[src/rtl/vjtag_uart_fifo.sv]
// Byte buffering between the VirtualJTAG UART (m_clock side) and user logic:
// an RX FIFO for host bytes and a TX FIFO drained by the UART's send_ready requests.
module vjtag_uart_fifo #(
    parameter int          DEPTH_LOG2 = 4,
    parameter logic [7:0]  IDLE_BYTE  = 8'h00
) (
    input  logic                  m_clock,
    input  logic                  p_reset,
    input  logic                  recv,
    input  logic [7:0]            recv_data,
    input  logic                  send_ready,
    output logic                  send,
    output logic [7:0]            send_data,
    output logic                  rx_valid,
    output logic [7:0]            rx_data,
    input  logic                  rx_ready,
    input  logic                  tx_valid,
    input  logic [7:0]            tx_data,
    output logic                  tx_ready,
    output logic [DEPTH_LOG2:0]   rx_count,
    output logic [DEPTH_LOG2:0]   tx_count,
    output logic                  rx_overflow,
    output logic                  tx_underrun,
    input  logic                  clr_flags
);

    localparam int DEPTH = 1 << DEPTH_LOG2;
    localparam logic [DEPTH_LOG2:0]   FULL_COUNT = (DEPTH_LOG2 + 1)'(DEPTH);
    localparam logic [DEPTH_LOG2:0]   COUNT_ONE  = 1;
    localparam logic [DEPTH_LOG2-1:0] PTR_ONE    = 1;

    typedef enum logic {
        ST_IDLE,
        ST_ISSUE
    } send_state_t;

    // ---------------- RX FIFO ----------------
    logic [7:0]            rx_mem [DEPTH];
    logic [DEPTH_LOG2-1:0] rx_wr_ptr_reg;
    logic [DEPTH_LOG2-1:0] rx_rd_ptr_reg;
    logic [DEPTH_LOG2:0]   rx_count_reg;
    logic                  rx_overflow_reg;
    logic                  rx_full;
    logic                  rx_pop;
    logic                  rx_push;
    logic                  rx_drop;

    assign rx_full  = (rx_count_reg == FULL_COUNT);
    assign rx_valid = (rx_count_reg != '0);
    assign rx_pop   = rx_valid & rx_ready;
    // A pop in the same cycle frees the slot the push writes into, even when full.
    assign rx_push  = recv & (~rx_full | rx_pop);
    assign rx_drop  = recv & ~rx_push;
    assign rx_data  = rx_mem[rx_rd_ptr_reg];

    always_ff @(posedge m_clock) begin
        if (rx_push) begin
            rx_mem[rx_wr_ptr_reg] <= recv_data;
        end
    end

    always_ff @(posedge m_clock) begin
        if (p_reset) begin
            rx_wr_ptr_reg   <= '0;
            rx_rd_ptr_reg   <= '0;
            rx_count_reg    <= '0;
            rx_overflow_reg <= 1'b0;
        end else begin
            if (rx_push) begin
                rx_wr_ptr_reg <= rx_wr_ptr_reg + PTR_ONE;
            end
            if (rx_pop) begin
                rx_rd_ptr_reg <= rx_rd_ptr_reg + PTR_ONE;
            end
            case ({rx_push, rx_pop})
                2'b10:   rx_count_reg <= rx_count_reg + COUNT_ONE;
                2'b01:   rx_count_reg <= rx_count_reg - COUNT_ONE;
                default: rx_count_reg <= rx_count_reg;
            endcase
            if (rx_drop) begin
                rx_overflow_reg <= 1'b1;
            end else if (clr_flags) begin
                rx_overflow_reg <= 1'b0;
            end
        end
    end

    // ---------------- TX FIFO ----------------
    logic [7:0]            tx_mem [DEPTH];
    logic [DEPTH_LOG2-1:0] tx_wr_ptr_reg;
    logic [DEPTH_LOG2-1:0] tx_rd_ptr_reg;
    logic [DEPTH_LOG2:0]   tx_count_reg;
    logic                  tx_underrun_reg;
    logic                  tx_empty;
    logic                  tx_push;
    logic                  tx_pop;

    assign tx_empty = (tx_count_reg == '0);
    assign tx_ready = (tx_count_reg != FULL_COUNT);
    assign tx_push  = tx_valid & tx_ready;

    always_ff @(posedge m_clock) begin
        if (tx_push) begin
            tx_mem[tx_wr_ptr_reg] <= tx_data;
        end
    end

    // ---------------- Send path FSM ----------------
    send_state_t state_reg;
    send_state_t state_next;
    logic        pending_reg;
    logic        pending_next;
    logic [7:0]  send_data_reg;
    logic [7:0]  send_data_next;
    logic        serve;
    logic        underrun_set;

    always_comb begin
        state_next     = state_reg;
        pending_next   = pending_reg;
        send_data_next = send_data_reg;
        serve          = 1'b0;
        underrun_set   = 1'b0;
        case (state_reg)
            ST_IDLE: begin
                if (send_ready | pending_reg) begin
                    serve        = 1'b1;
                    pending_next = 1'b0;
                    state_next   = ST_ISSUE;
                    // Decision uses registered occupancy: a byte pushed this cycle is not bypassed.
                    if (!tx_empty) begin
                        send_data_next = tx_mem[tx_rd_ptr_reg];
                    end else begin
                        send_data_next = IDLE_BYTE;
                        underrun_set   = 1'b1;
                    end
                end
            end
            ST_ISSUE: begin
                state_next = ST_IDLE;
                if (send_ready) begin
                    pending_next = 1'b1;
                end
            end
            default: state_next = ST_IDLE;
        endcase
    end

    assign tx_pop = serve & ~tx_empty;

    always_ff @(posedge m_clock) begin
        if (p_reset) begin
            state_reg       <= ST_IDLE;
            pending_reg     <= 1'b0;
            send_data_reg   <= IDLE_BYTE;
            tx_wr_ptr_reg   <= '0;
            tx_rd_ptr_reg   <= '0;
            tx_count_reg    <= '0;
            tx_underrun_reg <= 1'b0;
        end else begin
            state_reg     <= state_next;
            pending_reg   <= pending_next;
            send_data_reg <= send_data_next;
            if (tx_push) begin
                tx_wr_ptr_reg <= tx_wr_ptr_reg + PTR_ONE;
            end
            if (tx_pop) begin
                tx_rd_ptr_reg <= tx_rd_ptr_reg + PTR_ONE;
            end
            case ({tx_push, tx_pop})
                2'b10:   tx_count_reg <= tx_count_reg + COUNT_ONE;
                2'b01:   tx_count_reg <= tx_count_reg - COUNT_ONE;
                default: tx_count_reg <= tx_count_reg;
            endcase
            if (underrun_set) begin
                tx_underrun_reg <= 1'b1;
            end else if (clr_flags) begin
                tx_underrun_reg <= 1'b0;
            end
        end
    end

    assign send        = (state_reg == ST_ISSUE);
    assign send_data   = send_data_reg;
    assign rx_count    = rx_count_reg;
    assign tx_count    = tx_count_reg;
    assign rx_overflow = rx_overflow_reg;
    assign tx_underrun = tx_underrun_reg;

endmodule
[config.mk]
export PLATFORM = asap7
export DESIGN_NAME = vjtag_uart_fifo
export DESIGN_NICKNAME = d
export VERILOG_FILES = /design/src/rtl/vjtag_uart_fifo.sv
export SDC_FILE = /design/constraint.sdc
export NUM_CORES = 1
export LEC_CHECK = 0
export BUFFER_PORTS_ARGS = -buffer_cell BUFx2_ASAP7_75t_R
export CAP_MARGIN = 15
export CORE_ASPECT_RATIO = 0.5
export CORE_UTILIZATION = 55
export CORNER = TC
export DETAILED_ROUTE_END_ITERATION = 10
export PLACE_DENSITY_LB_ADDON = 0.05
export SYNTH_ARGS = -nofsm -noshare
export SYNTH_HDL_FRONTEND = slang
export SYNTH_SLANG_ARGS = --single-unit
[constraint.sdc]
# times in ps, capacitances in fF
create_clock -name m_clock -period 898 [get_ports m_clock]
set_input_delay 44.9 -clock m_clock [delete_from_list [all_inputs] [get_ports m_clock]]
set_output_delay 44.9 -clock m_clock [all_outputs]
set_load 0.5 [all_outputs]
[asap7_excerpts/config.mk]
# Some lines of asap7/config.mk
# A value set with ?= is a default, which the design's own settings replace.
export DONT_USE_CELLS          = *x1p*_ASAP7* *xp*_ASAP7*
export DONT_USE_CELLS          += SDF* ICG*
export MIN_ROUTING_LAYER       ?= M2
export MIN_CLK_ROUTING_LAYER   ?= M4
export MAX_ROUTING_LAYER       ?= M7
[asap7_excerpts/tech.lef]
# Some lines of asap7/lef/asap7_tech_1x_201209.lef
LAYER M1
  TYPE ROUTING ;
  DIRECTION VERTICAL ;
  PITCH 0.036 ;
  WIDTH 0.018 ;
END M1
LAYER M2
  TYPE ROUTING ;
  DIRECTION HORIZONTAL ;
  WIDTH 0.018 ;
  PITCH 0.045 0.036 ;
END M2
LAYER M3
  TYPE ROUTING ;
  DIRECTION VERTICAL ;
  PITCH 0.036 ;
  WIDTH 0.018 ;
END M3
LAYER M4
  TYPE ROUTING ;
  DIRECTION HORIZONTAL ;
  PITCH 0.048 ;
  WIDTH 0.024 ;
END M4
LAYER M5
  TYPE ROUTING ;
  DIRECTION VERTICAL ;
  PITCH 0.048 ;
  WIDTH 0.024 ;
END M5
LAYER M6
  TYPE ROUTING ;
  DIRECTION HORIZONTAL ;
  PITCH 0.064 ;
  WIDTH 0.032 ;
END M6
LAYER M7
  TYPE ROUTING ;
  DIRECTION VERTICAL ;
  PITCH 0.064 ;
  WIDTH 0.032 ;
  TYPE ROUTING ;
  DIRECTION VERTICAL ;
END M7
# Some lines of asap7/lef/asap7sc7p5t_28_R_1x_220121a.lef
SITE asap7sc7p5t
  CLASS CORE ;
  SIZE 0.054 BY 0.270 ;
END asap7sc7p5t
[asap7_excerpts/setRC.tcl]
# Some lines of asap7/setRC.tcl
# kohm/um and fF/um, for estimates until the routed wires are extracted.
set_layer_rc -layer M2 -resistance 4.62311E-02 -capacitance 1.84542E-01
set_layer_rc -layer M3 -resistance 3.63251E-02 -capacitance 1.53955E-01
set_layer_rc -layer M4 -resistance 2.03083E-02 -capacitance 1.89434E-01
set_layer_rc -layer M5 -resistance 1.93005E-02 -capacitance 1.71593E-01
set_layer_rc -layer M6 -resistance 1.18619E-02 -capacitance 1.76146E-01
set_layer_rc -layer M7 -resistance 1.25311E-02 -capacitance 1.47030E-01
set_wire_rc -signal -resistance 3.23151E-02 -capacitance 1.73323E-01
set_wire_rc -clock -resistance 5.13971E-02 -capacitance 1.44549E-01
[asap7_excerpts/cells.lib]
/* Parts of the Liberty data used for synthesis and timing (excerpt, values as in the source). It
   holds, for a selection of cell families, the type with the most instances after synthesis of the
   first run. Some cells of the worst setup path after layout of the first run are included. Delay
   tables are given for some arcs of that path. Of an arc's conditions, only those that set its
   delay on the path are kept. Units and nominal conditions, the same in each file, are given once.
   Everything else is left out. */
/* asap7/lib/NLDM/asap7sc7p5t_AO_RVT_TT_nldm_211120.lib.gz */
library (asap7sc7p5t_AO_RVT_TT_nldm_211120) {
  delay_model : table_lookup;
  capacitive_load_unit (1,ff);
  leakage_power_unit : "1pW";
  time_unit : "1ps";
  voltage_unit : "1V";
  input_threshold_pct_fall : 50;
  input_threshold_pct_rise : 50;
  nom_temperature : 25;
  nom_voltage : 0.7;
  output_threshold_pct_fall : 50;
  output_threshold_pct_rise : 50;
  slew_lower_threshold_pct_fall : 10;
  slew_lower_threshold_pct_rise : 10;
  slew_upper_threshold_pct_fall : 90;
  slew_upper_threshold_pct_rise : 90;
  operating_conditions (PVT_0P7V_25C) {
    process : 1;
    temperature : 25;
    voltage : 0.7;
  }
  lu_table_template (delay_template_7x7_x1) {
    variable_1 : input_net_transition;
    variable_2 : total_output_net_capacitance;
  }
  cell (AO21x1_ASAP7_75t_R) {
    area : 0.08748;
    leakage_power () {
      value : 121.333;
    }
    pin (Y) {
      direction : output;
      function : "(A1 * A2) + (B)";
      max_capacitance : 46.08;
      timing () {
        related_pin : "B";
        timing_sense : positive_unate;
        timing_type : combinational;
        when : "(!A1 * A2)";
        cell_fall (delay_template_7x7_x1) {
          index_1 ("5, 10, 20, 40, 80, 160, 320");
          index_2 ("0.72, 1.44, 2.88, 5.76, 11.52, 23.04, 46.08");
          values ( \
            "20.81, 23.8612, 29.1279, 38.7999, 57.5879, 94.9455, 169.559", \
            "22.0584, 25.1099, 30.3734, 40.0511, 58.8442, 96.2096, 170.819", \
            "24.6174, 27.6486, 32.9208, 42.6057, 61.4042, 98.7667, 173.379", \
            "28.9417, 32.0751, 37.433, 47.1668, 65.987, 103.329, 177.942", \
            "35.149, 38.4277, 43.9538, 53.8348, 72.8262, 110.203, 184.794", \
            "44.1108, 47.6239, 53.3742, 63.4855, 82.4563, 120.003, 194.66", \
            "57.3373, 61.3034, 67.5283, 77.9373, 96.9572, 134.506, 209.271" \
          );
        }
      }
    }
    pin (A1) {
      direction : input;
      capacitance : 0.556025;
    }
    pin (A2) {
      direction : input;
      capacitance : 0.57002;
    }
    pin (B) {
      direction : input;
      capacitance : 0.570737;
    }
  }
}
/* asap7/lib/NLDM/asap7sc7p5t_INVBUF_RVT_TT_nldm_220122.lib.gz */
library (asap7sc7p5t_INVBUF_RVT_TT_nldm_211120) {
  cell (INVx1_ASAP7_75t_R) {
    area : 0.04374;
    leakage_power () {
      value : 51.1588;
    }
    pin (Y) {
      direction : output;
      function : "!A";
      max_capacitance : 46.08;
    }
    pin (A) {
      direction : input;
      capacitance : 0.619928;
    }
  }
}
/* asap7/lib/NLDM/asap7sc7p5t_SEQ_RVT_TT_nldm_220123.lib */
library (asap7sc7p5t_SEQ_RVT_TT_nldm_220123) {
  cell (DFFHQNx1_ASAP7_75t_R) {
    area : 0.2916;
    leakage_power () {
      value : 229.737;
    }
    pin (QN) {
      direction : output;
      function : "IQN";
      max_capacitance : 46.08;
    }
    pin (CLK) {
      direction : input;
      capacitance : 0.474736;
    }
    pin (D) {
      direction : input;
      capacitance : 0.558822;
    }
    ff (IQN,IQNN) {
      clocked_on : "CLK";
      next_state : "!D";
    }
  }
}
/* asap7/lib/NLDM/asap7sc7p5t_SIMPLE_RVT_TT_nldm_211120.lib.gz */
library (asap7sc7p5t_SIMPLE_RVT_TT_nldm_211120) {
  lu_table_template (delay_template_7x7_x1) {
    variable_1 : input_net_transition;
    variable_2 : total_output_net_capacitance;
  }
  cell (NAND2x1_ASAP7_75t_R) {
    area : 0.08748;
    leakage_power () {
      value : 91.2355;
    }
    pin (Y) {
      direction : output;
      function : "(!A) + (!B)";
      max_capacitance : 46.08;
    }
    pin (A) {
      direction : input;
      capacitance : 0.990183;
    }
    pin (B) {
      direction : input;
      capacitance : 0.990331;
    }
  }
  cell (NOR2x1_ASAP7_75t_R) {
    area : 0.08748;
    leakage_power () {
      value : 82.0628;
    }
    pin (Y) {
      direction : output;
      function : "(!A * !B)";
      max_capacitance : 46.08;
    }
    pin (A) {
      direction : input;
      capacitance : 1.00136;
    }
    pin (B) {
      direction : input;
      capacitance : 1.01718;
    }
  }
  cell (OR3x1_ASAP7_75t_R) {
    area : 0.08748;
    pin (Y) {
      direction : output;
      function : "(A) + (B) + (C)";
      max_capacitance : 46.08;
      timing () {
        related_pin : "C";
        timing_sense : positive_unate;
        timing_type : combinational;
        cell_fall (delay_template_7x7_x1) {
          index_1 ("5, 10, 20, 40, 80, 160, 320");
          index_2 ("0.72, 1.44, 2.88, 5.76, 11.52, 23.04, 46.08");
          values ( \
            "27.9606, 31.5357, 37.4773, 47.77, 66.8839, 104.335, 178.991", \
            "29.074, 32.6708, 38.621, 48.8835, 68.0187, 105.477, 180.134", \
            "31.1625, 34.7543, 40.6799, 50.9759, 70.111, 107.56, 182.219", \
            "34.8504, 38.4776, 44.4442, 54.7112, 73.8859, 111.315, 185.969", \
            "40.131, 43.9123, 50.0861, 60.5315, 79.814, 117.305, 191.944", \
            "47.9471, 51.9898, 58.5046, 69.3361, 88.8213, 126.511, 201.259", \
            "60.1479, 64.6324, 71.6151, 82.9485, 102.859, 140.383, 215.225" \
          );
        }
      }
    }
    pin (A) {
      direction : input;
      capacitance : 0.591509;
    }
    pin (B) {
      direction : input;
      capacitance : 0.553062;
    }
    pin (C) {
      direction : input;
      capacitance : 0.553348;
    }
  }
}
* Yosys cells after proc, flatten, opt, wreduce, memory -nomap -nowiden *
Memory sizes are Yosys's and may differ from the RTL's. A register that Yosys moved wholly into a read port is not among the register bits.
Cells that the tools add are included.

storage, ports and cells
  memories kept = 2
  bits of input ports = 23
  register bits = 38
  bits in writable memories = 256
  logic and storage cells = 71
  output and inout port bits = 31

memory list
  name    depth  bits a word  read ports  clocked after memory_dff  write ports  line  source
  rx_mem  16     8            1           1                         1            38    logic [7:0] rx_mem [DEPTH];
  tx_mem  16     8            1           1                         1            89    logic [7:0] tx_mem [DEPTH];

operators by class
  muxes and demuxes = 23
  equality and inequality tests = 8
  bitwise logic cells = 11
  add/sub/neg operators = 8
  reductions and logical operators = 8

operator list
  operator             count
  $pmux 5 s2           2
  $add 4x1->4 const B  4
  $mux 4               4
  $mux 1               14
  $add 5x1->5 const B  2
  $sub 5x1->5 const B  2
  $mux 8               1
  $reduce_bool 2->1    4
  $and 1x1->1          5
  $eq 5x5->1 const B   1
  $logic_not 5->1      1
  $ne 5x5->1 const B   1
  $reduce_bool 5->1    1
  $eq 2x1->1 const B   2
  $eq 2x2->1 const B   2
  $ne 2x2->1 const B   2
  $not 1->1            4
  $pmux 1 s2           2
  $reduce_and 2->1     2
  $or 1x1->1           2

* Logic depth before layout (Yosys ltp) *
Gate-level depths: netlist of the first run.

  word-level depth = 7
  depth in mapped cells = 11

* Least setup slack after synthesis of the first run *
OpenSTA, ideal clock, no wires.

  kind = reg2reg
  start point = register rx_count_reg[2], in the netlist rx_count[2]
  end point = register rx_count_reg[3], in the netlist rx_count[3]
  data arrival time = 367.3 ps
  buffers on the path = 0
  setup slack = 513.5 ps
  data required time = 880.8 ps
  stages on the path, launching flop included = 12
  cell sequence = DFFHQNx1 AND5x1 OR3x1 INVx1 FAx1 INVx1 FAx1 INVx1 OR4x1 OA31x2 XNOR2x2 AND2x2

between the ends
  longest elaborated chain between the ends = 6
  elaborated cells on any way between the ends = 12
  those cells by class = 2 x add/sub; 3 x eq/ne; 1 x mux; 4 x bitwise; 2 x reduce/logical

ends and longest elaborated chain
  what                                             line    source
  start: declaration                               41      logic [DEPTH_LOG2:0] rx_count_reg;
  start signal: assignment                         76      2'b10: rx_count_reg <= rx_count_reg + COUNT_ONE;
  start signal: assignment                         77      2'b01: rx_count_reg <= rx_count_reg - COUNT_ONE;
  start signal: assignment                         78      default: rx_count_reg <= rx_count_reg;
  $reduce_bool 5->1 or $eq 5x5->1 (tied branches)  49, 48
  $and 1x1->1 or $not 1->1 (tied branches)         50, 52
  $or 1x1->1                                       52      assign rx_push = recv & (~rx_full | rx_pop);
  $and 1x1->1                                      52
  $eq 2x1->1 or $eq 2x2->1 (tied branches)         75      case ({rx_push, rx_pop})
  $pmux 5 s2 or $reduce_bool 2->1 (tied branches)  --

Parallel ways exist; a longest one is shown, timed or not.
A chain may end at the register's enable or synchronous reset.

* Use of the excerpt's cells after synthesis of the first run *
instances and area
  cell              count  area of all instances (um2)
  DFFHQNx1          302    88.063
  NAND2x1           243    21.258
  AO21x1            208    18.196
  NOR2x1            172    15.047
  INVx1             141    6.167
  OR3x1             26     2.274
  other types (33)  500    53.640
  total             1592   204.645

* Worst setup path after layout of the first run, arc by arc *
Loads are pin plus wire capacitance. Wire resistance can move a delay away from a plain table lookup.

launch
  kind = reg2out
  launch clock arrival = 86.0 ps

arcs
  cell      arc        edges         wire delay to the input (ps)  slew at the input (ps)  load capacitance (fF)  arc delay (ps)  output arrival (ps)
  DFFHQNx1  CLK to QN  rise to rise  0.0                           18.5                    0.64                   50.8            136.8
  BUFx3     A to Y     rise to rise  0.0                           16.7                    34.49                  50.7            187.6
  INVx1     A to Y     rise to fall  20.1                          132.2                   22.88                  119.2           326.9
  OA211x2   B to Y     fall to fall  11.3                          185.9                   0.61                   85.1            423.3
  OR3x1     C to Y     fall to fall  0.0                           18.3                    1.06                   32.5            455.8
  AND3x1    B to Y     fall to fall  0.1                           16.5                    0.73                   18.6            474.5
  AO21x1    B to Y     fall to fall  0.1                           9.8                     1.36                   24.6            499.2
  BUFx2     A to Y     fall to fall  0.3                           15.6                    0.64                   20.5            520.1

end of the path
  data arrival time = 520.1 ps
  data required time = 853.1 ps
  setup slack = 333.0 ps

==> impl_metrics.json, run 1 <==
{
  "cts_setup_buffers": 0,
  "top_layer_used": "M5",
  "drt-m2-wl_microns": 1700,
  "yosysTopAreaCell": "DFFHQNx1",
  "yosysWarnings": 1,
  "synth.area.top_cells": "DFFHQNx1 (43%), NAND2x1 (10%), AO21x1 (8.9%), NOR2x1 (7.4%), OA211x2 (5.3%)",
  "routed_via_density": 7.84,
  "worst-r2r-cell-count": 6,
  "syn_nets": 1619,
  "vias": 13142,
  "dieArea_sq_um": 458,
  "placed_cell_area_sq_um": 201,
  "fillers": 1888,
  "syn_avg_cell_area_sq_um": 0.129,
  "cts_tree": "done",
  "path_clk_slew_ps": 29,
  "clock_latency_ps": 88,
  "syn-cell-area_sq_um": 205,
  "clk_path_buf_depth": 3,
  "arrival_ps": 520,
  "initialDrtViolationCount": 379,
  "area_growth_pct": 1.48,
  "io_pins": 54,
  "endpoint": "rx_data[2]",
  "synth_cell_types": 39,
  "gp_congestion": 0.566,
  "power.density_mw_per_mm2": 6120,
  "min_period_ps": 565,
  "dpl.hpwl_microns": 2630,
  "grt_pass1_vias": 11765,
  "chipHeight_microns": 15.6,
  "tns_ps": 0,
  "cts_sinks": 302,
  "rows": 50,
  "synth_flop_cell": "DFFHQNx1",
  "worst_slew_pin_slew_ps": 236,
  "start_kind": "flip-flop",
  "timing.rr.end": "send_data[5]$_SDFFE_PP0P_",
  "grt_use_total_pct": 10.3,
  "netlist.area_leader.share_pct": 43.0,
  "syn_inst": 1592,
  "grt_max_degree": 62,
  "slew_viol_final": 0,
  "yosysSeqAreaShare_pct": 43.0,
  "max_cap_viol_count": 0,
  "ir_worst_vdd_mv": 2.62,
  "dr_wl_m3_microns": 1860,
  "reg2reg_slack_ps": 430,
  "relSlewSlack_pct": 26.2,
  "first_pass_iters": 4,
  "status": "complete, no violations",
  "cts_resized": 0,
  "htreeDepth": 1,
  "rsz0062_at_grt": "no",
  "placedCellCount": 1644,
  "root_buffer": "BUFx8",
  "worst_setup_path_end_kind": "primary output",
  "grt_remaining_overflow": 0,
  "fin_cells": 1677,
  "chipWidth_microns": 29.3,
  "drt-wirelength-per-cell_microns": 2.37,
  "setup_viol": 0,
  "grt_pass1_wl_microns": 6190,
  "yosysMostFrequentCell": "DFFHQNx1",
  "cp_max_fo": 49,
  "crit_chain": "BUFx3 > INVx1 > OA211x2 > OR3x1 > AND3x1 > AO21x1 > BUFx2",
  "finalInstanceArea_sq_um": 208,
  "wl_microns": 3970,
  "crit_path_top_delay_cell": "INVx1",
  "drc": 0,
  "ys_top_cells_by_count": "DFFHQNx1 (302), NAND2x1 (243), AO21x1 (208)",
  "core_sq_um": 367,
  "critPathKind": "reg -> out",
  "final_hold_viol_count": 0,
  "cts_buffers": 16,
  "seq_area_sq_um": 88.1,
  "p_leak_uw": 0.181,
  "multiInputGateArea_sq_um": 98.2,
  "async_reset_ff_share_pct": 0,
  "hold_path_class": "in -> reg",
  "nets": 1569,
  "route.m4.wl_microns": 332,
  "fin_worst_skew_ps": 9.09,
  "ant_nets": 0,
  "fin_crit_sh_pct": 62.9,
  "synth-seq-cells": 302,
  "n_antenna_cell": 0,
  "port_buffers": 53,
  "cp_data_required_time_ps": 853,
  "drive_gt1_share_pct": 21.2,
  "clock.fmax_mhz": 1770,
  "start_util_pct": 55.7,
  "max_stage_delay_ps": 119
}
## area by class of cell
cell class / count / area share (%)
clock inverters: 7 / 0.512
clock buffers: 20 / 2.72
inverters: 144 / 3.07
multi-input cells: 1015 / 47.3
well taps: 126 / 1.77
flip-flops and latches: 302 / 42.4
repair buffers: 63 / 2.24
## cell usage in the layout (no fill, tap or decap), types with 3 or more instances in the layout
master and n:
AND2x2 20, AND3x1 37, AND4x1 16, AND5x1 4, AND5x2 3, AO21x1 208
AO21x2 3, AO32x1 8, AO33x2 16, AOI211x1 3, AOI21x1 4, BUFx16f 14
BUFx2 60, BUFx3 4, BUFx8 3, DFFHQNx1 300, FAx1 4, INVx1 141
INVx3 3, NAND2x1 243, NOR2x1 172, OA211x2 93, OA21x2 74, OAI21x1 23
OR2x2 10, OR3x1 26, OR4x1 25, XNOR2x2 8
## timing repair
item | 4_1_cts | 5_1_grt
endpoints found under the setup margin | 0 | 0
endpoints found under the hold margin | 10 | 1
hold buffers | 5 | 1
## how the worst min path moves through the flow
stage                            startpoint                       end  slack [ps]  cells after the start
finish                           tx_data[1]    tx_mem[3][1]$_DFFE_PP_           1                      2
global route                     tx_data[3]   tx_mem[15][3]$_DFFE_PP_           1                      2
global placement    tx_mem[14][3]$_DFFE_PP_   tx_mem[14][3]$_DFFE_PP_          54                      1
detailed placement  tx_mem[14][3]$_DFFE_PP_   tx_mem[14][3]$_DFFE_PP_          54                      1
CTS                               clr_flags  tx_underrun$_SDFFE_PP0P_           2                      4
floorplan            tx_mem[9][7]$_DFFE_PP_    tx_mem[9][7]$_DFFE_PP_          52                      1
## stage by stage
stage | hold slack, ps | power [uW] | setup slack [ps] | utilization [%]
5_1_grt | 1.38 | 1310 | 321 | 56.5
3_5_place_dp | 54.0 | 1010 | 442 | 54.6
2_1_floorplan | 52.1 | 954 | 513 | -
3_3_place_gp | 53.5 | 1010 | 444 | 54.6
6_report | 1.29 | 1270 | 333 | 56.5
4_1_cts | 1.62 | 1280 | 347 | 56.5
## cells by family (layout without fill, tap and decap cells)
family	Yosys count	in the layout	share of synthesized area, %
adder cells (fa/ha/maj)	4	4	0.399
flip-flops	302	302	43.0
AND/OR/NAND/NOR	564	564	24.9
XOR/XNOR	10	10	0.784
buffers and inverters	275	234	9.00
AO/OA/AOI/OAI	437	437	21.8
## critical path, delay by kind of cell (launching register included)
family,cells,cell delay (ps)
AO/OA/AOI/OAI,2,110
buffers and inverters,3,190
flip-flops,1,51
AND/OR/NAND/NOR,2,51
## layer usage
metal,vias up,track usage (%)
M1,5183,-
M4,79,2.30
M5,0,1.38
M3,631,20.6
M6,0,0
M2,7249,25.9
M7,-,0
## report_power, final
group / internal (uW) / switching [uW]
registers: 525 / 79.7
clock network: 137 / 140
logic: 213 / 177
(Power assumes the default switching activity.)
==> inputs of run 2 (changes only) <==
--- a/config.mk
+++ b/config.mk
@@ -5,6 +5,7 @@
 export SDC_FILE = /design/constraint.sdc
 export NUM_CORES = 1
 export LEC_CHECK = 0
+export ABC_AREA = 1
 export BUFFER_PORTS_ARGS = -buffer_cell BUFx2_ASAP7_75t_R
 export CAP_MARGIN = 15
 export CORE_ASPECT_RATIO = 0.5
==> constraint.sdc (replaced) <==
# times in ps, capacitances in fF
create_clock -name m_clock -period 520 [get_ports m_clock]
set_input_delay 26 -clock m_clock [delete_from_list [all_inputs] [get_ports m_clock]]
set_output_delay 26 -clock m_clock [all_outputs]
set_load 0.5 [all_outputs]
==> run 2 against run 1 <==
Against the previous run: clock skew about the same; flip-flop and latch count unchanged; sequential share of layout area down 3.9 points; total power increased by 67%; critical path depth is 1 higher; setup slack lost 250 ps; clock power rose by 68%; first-iteration DRC count decreased by 35%; synthesized area up 8.4%; combinational power increased by 82%; cell count up 15%.
==> impl_metrics.json, run 2 <==
{
  "final_core_util_pct": 57.5,
  "gp_congestion": 0.577,
  "worst_slew_pin_slew_ps": 263,
  "start_util_pct": 55.7,
  "start_kind": "flip-flop",
  "dieArea_sq_um": 493,
  "wl_microns": 4480,
  "syn_avg_cell_area_sq_um": 0.124,
  "tns_ps": 0,
  "crit_path_top_delay_cell": "INVx1",
  "yosysTopAreaCell": "DFFHQNx1",
  "arrival_ps": 413,
  "chipWidth_microns": 30.4,
  "syn_inst": 1791,
  "grt_pass1_vias": 13675,
  "chipHeight_microns": 16.2,
  "cts_sinks": 302,
  "cts_buffers": 16,
  "n_antenna_cell": 0,
  "cts_hold_buf": 30,
  "worst_setup_path_end_kind": "primary output",
  "crit_chain": "INVx1 > BUFx3 > AO21x1 > AO21x1 > NAND2x1 > OAI21x1 > OAI22x1 > BUFx2",
  "max_stage_delay_ps": 78,
  "critPathKind": "reg -> out",
  "synth-compound-area-share_pct": 29.0,
  "path_common_cell": "AO21x1",
  "p_leak_uw": 0.207,
  "setup_viol": 0,
  "final_hold_viol_count": 0,
  "status": "complete, no violations",
  "synthAdderAreaFrac_pct": 0.368,
  "ir_worst_vdd_mv": 3.94,
  "hold_path_class": "in -> reg",
  "ys_top_cells_by_count": "DFFHQNx1 (302), NOR2x1 (237), AO21x1 (227)",
  "power.density_mw_per_mm2": 9270,
  "fin_cells": 1925,
  "synth-seq-cells": 302,
  "cp_max_fo": 26,
  "drive_gt1_share_pct": 19.0,
  "synthSimpleGateAreaFrac_pct": 22.6,
  "grt_use_total_pct": 10.9,
  "slew_viol_final": 0,
  "max_cap_viol_count": 0,
  "first_pass_iters": 5,
  "drc": 0,
  "path_buf_inv": 3,
  "final_common_cell": "DFFHQNx1",
  "relSlewSlack_pct": 17.7,
  "htreeDepth": 1,
  "synth_xor_area_share_pct": 0.145,
  "ant_nets": 0,
  "root_buffer": "BUFx8",
  "initialDrtViolationCount": 248,
  "async_reset_ff_share_pct": 0,
  "syn_nets": 1818,
  "placedCellCount": 1867,
  "area_growth_pct": 3.21,
  "min_period_ps": 439,
  "final_cell_mix": "DFFHQNx1 (299), NOR2x1 (237), AO21x1 (227)",
  "cp_top_family": "buffers and inverters",
  "cts_resized": 0,
  "synth_comb_area_leader": "compound AO/OA/AOI/OAI gates",
  "synth.area.top_cells": "DFFHQNx1 (40%), NOR2x1 (9.3%), AOI21x1 (9.2%), AO21x1 (9.0%), NAND2x1 (8.2%)",
  "synth_flop_cell": "DFFHQNx1",
  "cts_setup_buffers": 0,
  "yosysWarnings": 1,
  "yosysMostFrequentCell": "DFFHQNx1",
  "clk_path_buf_depth": 3,
  "syn-cell-area_sq_um": 222,
  "vias": 14691,
  "netlist.area_leader.share_pct": 39.7,
  "fin_crit_sh_pct": 84.4,
  "routed_via_density": 7.63,
  "rows": 52,
  "yosysSeqAreaShare_pct": 39.7,
  "clock.fmax_mhz": 2280,
  "grt_pass1_wl_microns": 7070,
  "dpl.hpwl_microns": 2890,
  "nets": 1812,
  "path_clk_slew_ps": 20,
  "drt-wirelength-per-cell_microns": 2.33,
  "core_sq_um": 398,
  "port_buffers": 53,
  "io_pins": 54,
  "clock_latency_ps": 88,
  "fin_worst_skew_ps": 9.13,
  "cts_tree": "done",
  "rsz0062_at_grt": "no",
  "cp_data_required_time_ps": 494,
  "grt_remaining_overflow": 0,
  "grt_max_degree": 71,
  "synth_cell_types": 31
}
-- run 2: cell count changes in the layout (fill, tap and decap cells not counted), moves of 31 or more --
cell / previous run / this run
AOI21x1: 4 / 175
INVx1: 141 / 173
NAND2x1: 243 / 207
NOR2x1: 172 / 237
OAI21x1: 23 / 54
OA211x2: 93 / 1
OA21x2: 74 / 160
-- run 2: layout make-up --
cell class                 instances  area, sq um
inverter                         176         7.76
sequential                       302         88.1
multi-input combinational       1187          116
tap                              131         3.82
clock inverter                     1       0.0729
fill                            2131          169
timing repair buffer             102         7.81
clock buffer                      26         5.89
-- run 2: layer usage --
layer,vias to the layer above,global-route usage (%),routed length [microns]
M7,-,0,0
M1,5766,-,-
M3,644,22.9,2220
M4,74,2.07,334
M2,8207,26.6,1850
M5,0,1.26,74
M6,0,0,0
-- run 2: path summary, 6_finish.rpt --
kind | from | end | slack (ps) | cells after the start
worst min register to register | tx_rd_ptr_reg[0]$_SDFFE_PP0P_ | flip-flop | 58 | 2
worst max register to register | pending_reg$_SDFFE_PP0P_ | tx_count[3]$_SDFFE_PP0P_ | 117 | 13
worst max-delay path | flip-flop | rx_data[4] | 81 | 8
worst min-delay path | tx_data[2] | tx_mem[3][2]$_DFFE_PP_ | 3 | 3
-- run 2: worst reg2reg max path: stages (launching register included) --
cell and delay (ps):
DFFHQNx1 51, INVx1 13, OAI21x1 56, INVx1 27, OAI21x1 19, NOR2x1 36, FAx1 35, INVx1 31
FAx1 39, INVx1 15, AO21x1 26, OAI21x1 12, OAI21x1 14, NOR2x1 16
-- run 2: where the power goes --
part / switching, uW / total (uW) / leakage [uW] / internal [uW]
clock: 234 / 466 / 0.00894 / 232
sequential: 75.6 / 944 / 0.0666 / 869
combinational: 392 / 711 / 0.132 / 319
-- run 2: cells by family (layout without fill, tap and decap cells) --
logic type | count (synthesis) | count (layout)
AOI/OAI and AO/OA | 626 | 626
xor gates and xnor gates | 2 | 2
and+or+nand+nor | 555 | 555
DFF | 302 | 302
adders and majority gates | 4 | 4
buffers and inverters | 302 | 305
-- run 2: metrics by stage --
stage               setup WS (ps)  hold slack (ps)  cell area (sq um)  power (uW)
finish                       81.1             3.25                229        2120
global route                 63.3             1.82                229        2190
CTS                          82.5             1.22                229        2130
detailed placement            114             59.3                221        1680
global placement              117             60.1                221        1670
floorplan                     146             36.8                222        1580
==> inputs of run 3 (changes only) <==
==> constraint.sdc (replaced) <==
# times in ps, capacitances in fF
create_clock -name m_clock -period 430 [get_ports m_clock]
set_input_delay 21.5 -clock m_clock [delete_from_list [all_inputs] [get_ports m_clock]]
set_output_delay 21.5 -clock m_clock [all_outputs]
set_load 0.5 [all_outputs]
==> run 3 against run 2 <==
Against the previous run: critical path depth unchanged; cell count grew 1.4%; wire length grew 0.36%; combinational power grew 23%; sequential share of layout area is 0.56 points lower; clock-buffer cell count shrank 1; setup slack worse by 54 ps; flip-flop and latch count did not move; largest cell class unchanged; highest routed layer unchanged.
==> impl_metrics.json, run 3 (same netlist as run 2, synthesis figures left out) <==
{
  "power.density_mw_per_mm2": 11300,
  "vias": 14625,
  "relSlewSlack_pct": 38.4,
  "fin_crit_sh_pct": 93.7,
  "switching_power_uw": 863,
  "start_util_pct": 55.7,
  "htreeDepth": 1,
  "chipWidth_microns": 30.4,
  "crit_path_top_delay_cell": "DFFHQNx2",
  "rows": 52,
  "rsz0062_at_grt": "no",
  "first_pass_iters": 4,
  "clock.fmax_mhz": 2480,
  "worst_slew_pin_slew_ps": 197,
  "chipHeight_microns": 16.2,
  "drt-wirelength-per-cell_microns": 2.30,
  "status": "complete, no violations",
  "cp_data_required_time_ps": 409,
  "critPathKind": "reg -> out",
  "fillers": 2141,
  "core_sq_um": 398,
  "clk_path_buf_depth": 3,
  "min_period_ps": 403,
  "area_growth_pct": 4.73,
  "max_stage_delay_ps": 60,
  "internal_power_uw": 1770,
  "path_common_cell": "AO21x1",
  "cts_buffers": 16,
  "tns_ps": 0,
  "arrival_ps": 381,
  "hp-start": "p_reset",
  "power_frac_seq_pct": 43.3,
  "grt_pass1_wl_microns": 7060,
  "max_cap_viol_count": 0,
  "n_antenna_cell": 0,
  "drive_gt1_share_pct": 20.2,
  "fin_cells": 1952,
  "start_kind": "flip-flop",
  "cts_resized": 0,
  "cts_hold_buf": 36,
  "power_uw": 2640,
  "setup_viol": 0,
  "fin_ws_ps": 27.0,
  "grt_pass1_vias": 13715,
  "worst_setup_path_end_kind": "primary output",
  "ir_worst_vdd_mv": 4.46,
  "nets": 1838,
  "cp_max_fo": 28,
  "grt_use_total_pct": 10.9,
  "r2r-start": "rx_count[2]$_SDFFE_PP0P_",
  "grt_max_degree": 71,
  "clock_latency_ps": 87,
  "port_buffers": 53,
  "routed_via_density": 7.49,
  "io_pins": 54,
  "placedCellCount": 1884,
  "fin_worst_skew_ps": 8.68,
  "path_clk_slew_ps": 20,
  "final_cell_mix": "DFFHQNx1 (299), NOR2x1 (237), AO21x1 (227)",
  "cts_tree": "done",
  "cts_sinks": 302,
  "slew_viol_final": 0,
  "grt_remaining_overflow": 0,
  "cts_setup_buffers": 0,
  "dp_slack_ps": 45.8,
  "hold_path_class": "in -> reg",
  "crit_chain": "INVx2 > BUFx6f > AO21x1 > AO21x1 > AND2x2 > AO21x1 > OAI22x1 > BUFx2",
  "p_leak_uw": 0.213,
  "final_common_cell": "DFFHQNx1",
  "dpl.hpwl_microns": 2970,
  "initialDrtViolationCount": 265,
  "pwr-share-clk_pct": 23.7,
  "p_sw_share_pct": 32.7,
  "drc": 0,
  "placed_cell_area_sq_um": 222,
  "ant_nets": 0,
  "dieArea_sq_um": 493,
  "final_hold_viol_count": 0,
  "finalInstanceArea_sq_um": 232,
  "power_frac_comb_pct": 33.1,
  "reg2reg_slack_ps": 45,
  "wl_microns": 4500,
  "root_buffer": "BUFx8",
  "gp_congestion": 0.555
}
==> run 3: cell types whose count changed in the layout (fill, tap and decap cells not counted) <==
cell | before | now
BUFx3 | 16 | 32
BUFx10 | 1 | 5
BUFx2 | 90 | 94
BUFx24 | 0 | 1
BUFx4f | 2 | 1
BUFx6f | 2 | 3
CKINVDCx8 | 0 | 1
INVx3 | 2 | 3
==> run 3: path summary, 6_finish.rpt <==
path,cells after the start,to
setup reg to reg,11,rx_count[3]$_SDFFE_PP0P_
hold / removal,5,tx_count[2]$_SDFFE_PP0P_
setup / recovery,8,rx_data[2]
hold reg to reg,2,flip-flop
==> run 3: cell type report <==
class / instances / area [sq um] / share of cell area, %
Multi-Input combinational cell: 1187 / 116 / 49.7
Sequential cell: 302 / 88.1 / 37.9
Timing Repair Buffer: 128 / 10.0 / 4.31
Inverter: 176 / 7.76 / 3.34
Clock buffer: 25 / 6.66 / 2.87
Tap cell: 131 / 3.82 / 1.64
Clock inverter: 3 / 0.467 / 0.201
==> run 3: stage by stage <==
step                utilization (%)  hold WS [ps]
finish                         58.4          2.59
global route                   58.4          1.01
CTS                            58.3         0.194
detailed placement             55.8          54.1
global placement               55.8          55.0
floorplan                         -          32.3
==> run 3: critical path: cells and delay by family (launching register included) <==
family,cells,cell delay [ps]
and+or+nand+nor,1,22
buffers and inverters,3,109
DFF,1,60
AOI/OAI and AO/OA,4,89
==> run 3: power groups by stage <==
stage / Clock (uW) / Sequential [uW] / Combinational [uW]
floorplan: 0 / 1160 / 753
global placement: 0 / 1170 / 857
detailed placement: 0 / 1170 / 865
CTS: 628 / 1140 / 873
global route: 650 / 1150 / 915
finish: 624 / 1140 / 872
==> run 3: per-layer routing <==
metal	global-route usage (%)	vias to the layer above	wire, microns
M7	0	-	0
M6	0	0	0
M5	1.21	0	74
M4	1.59	76	304
M3	23.2	603	2250
M2	26.7	8126	1870
M1	-	5820	-
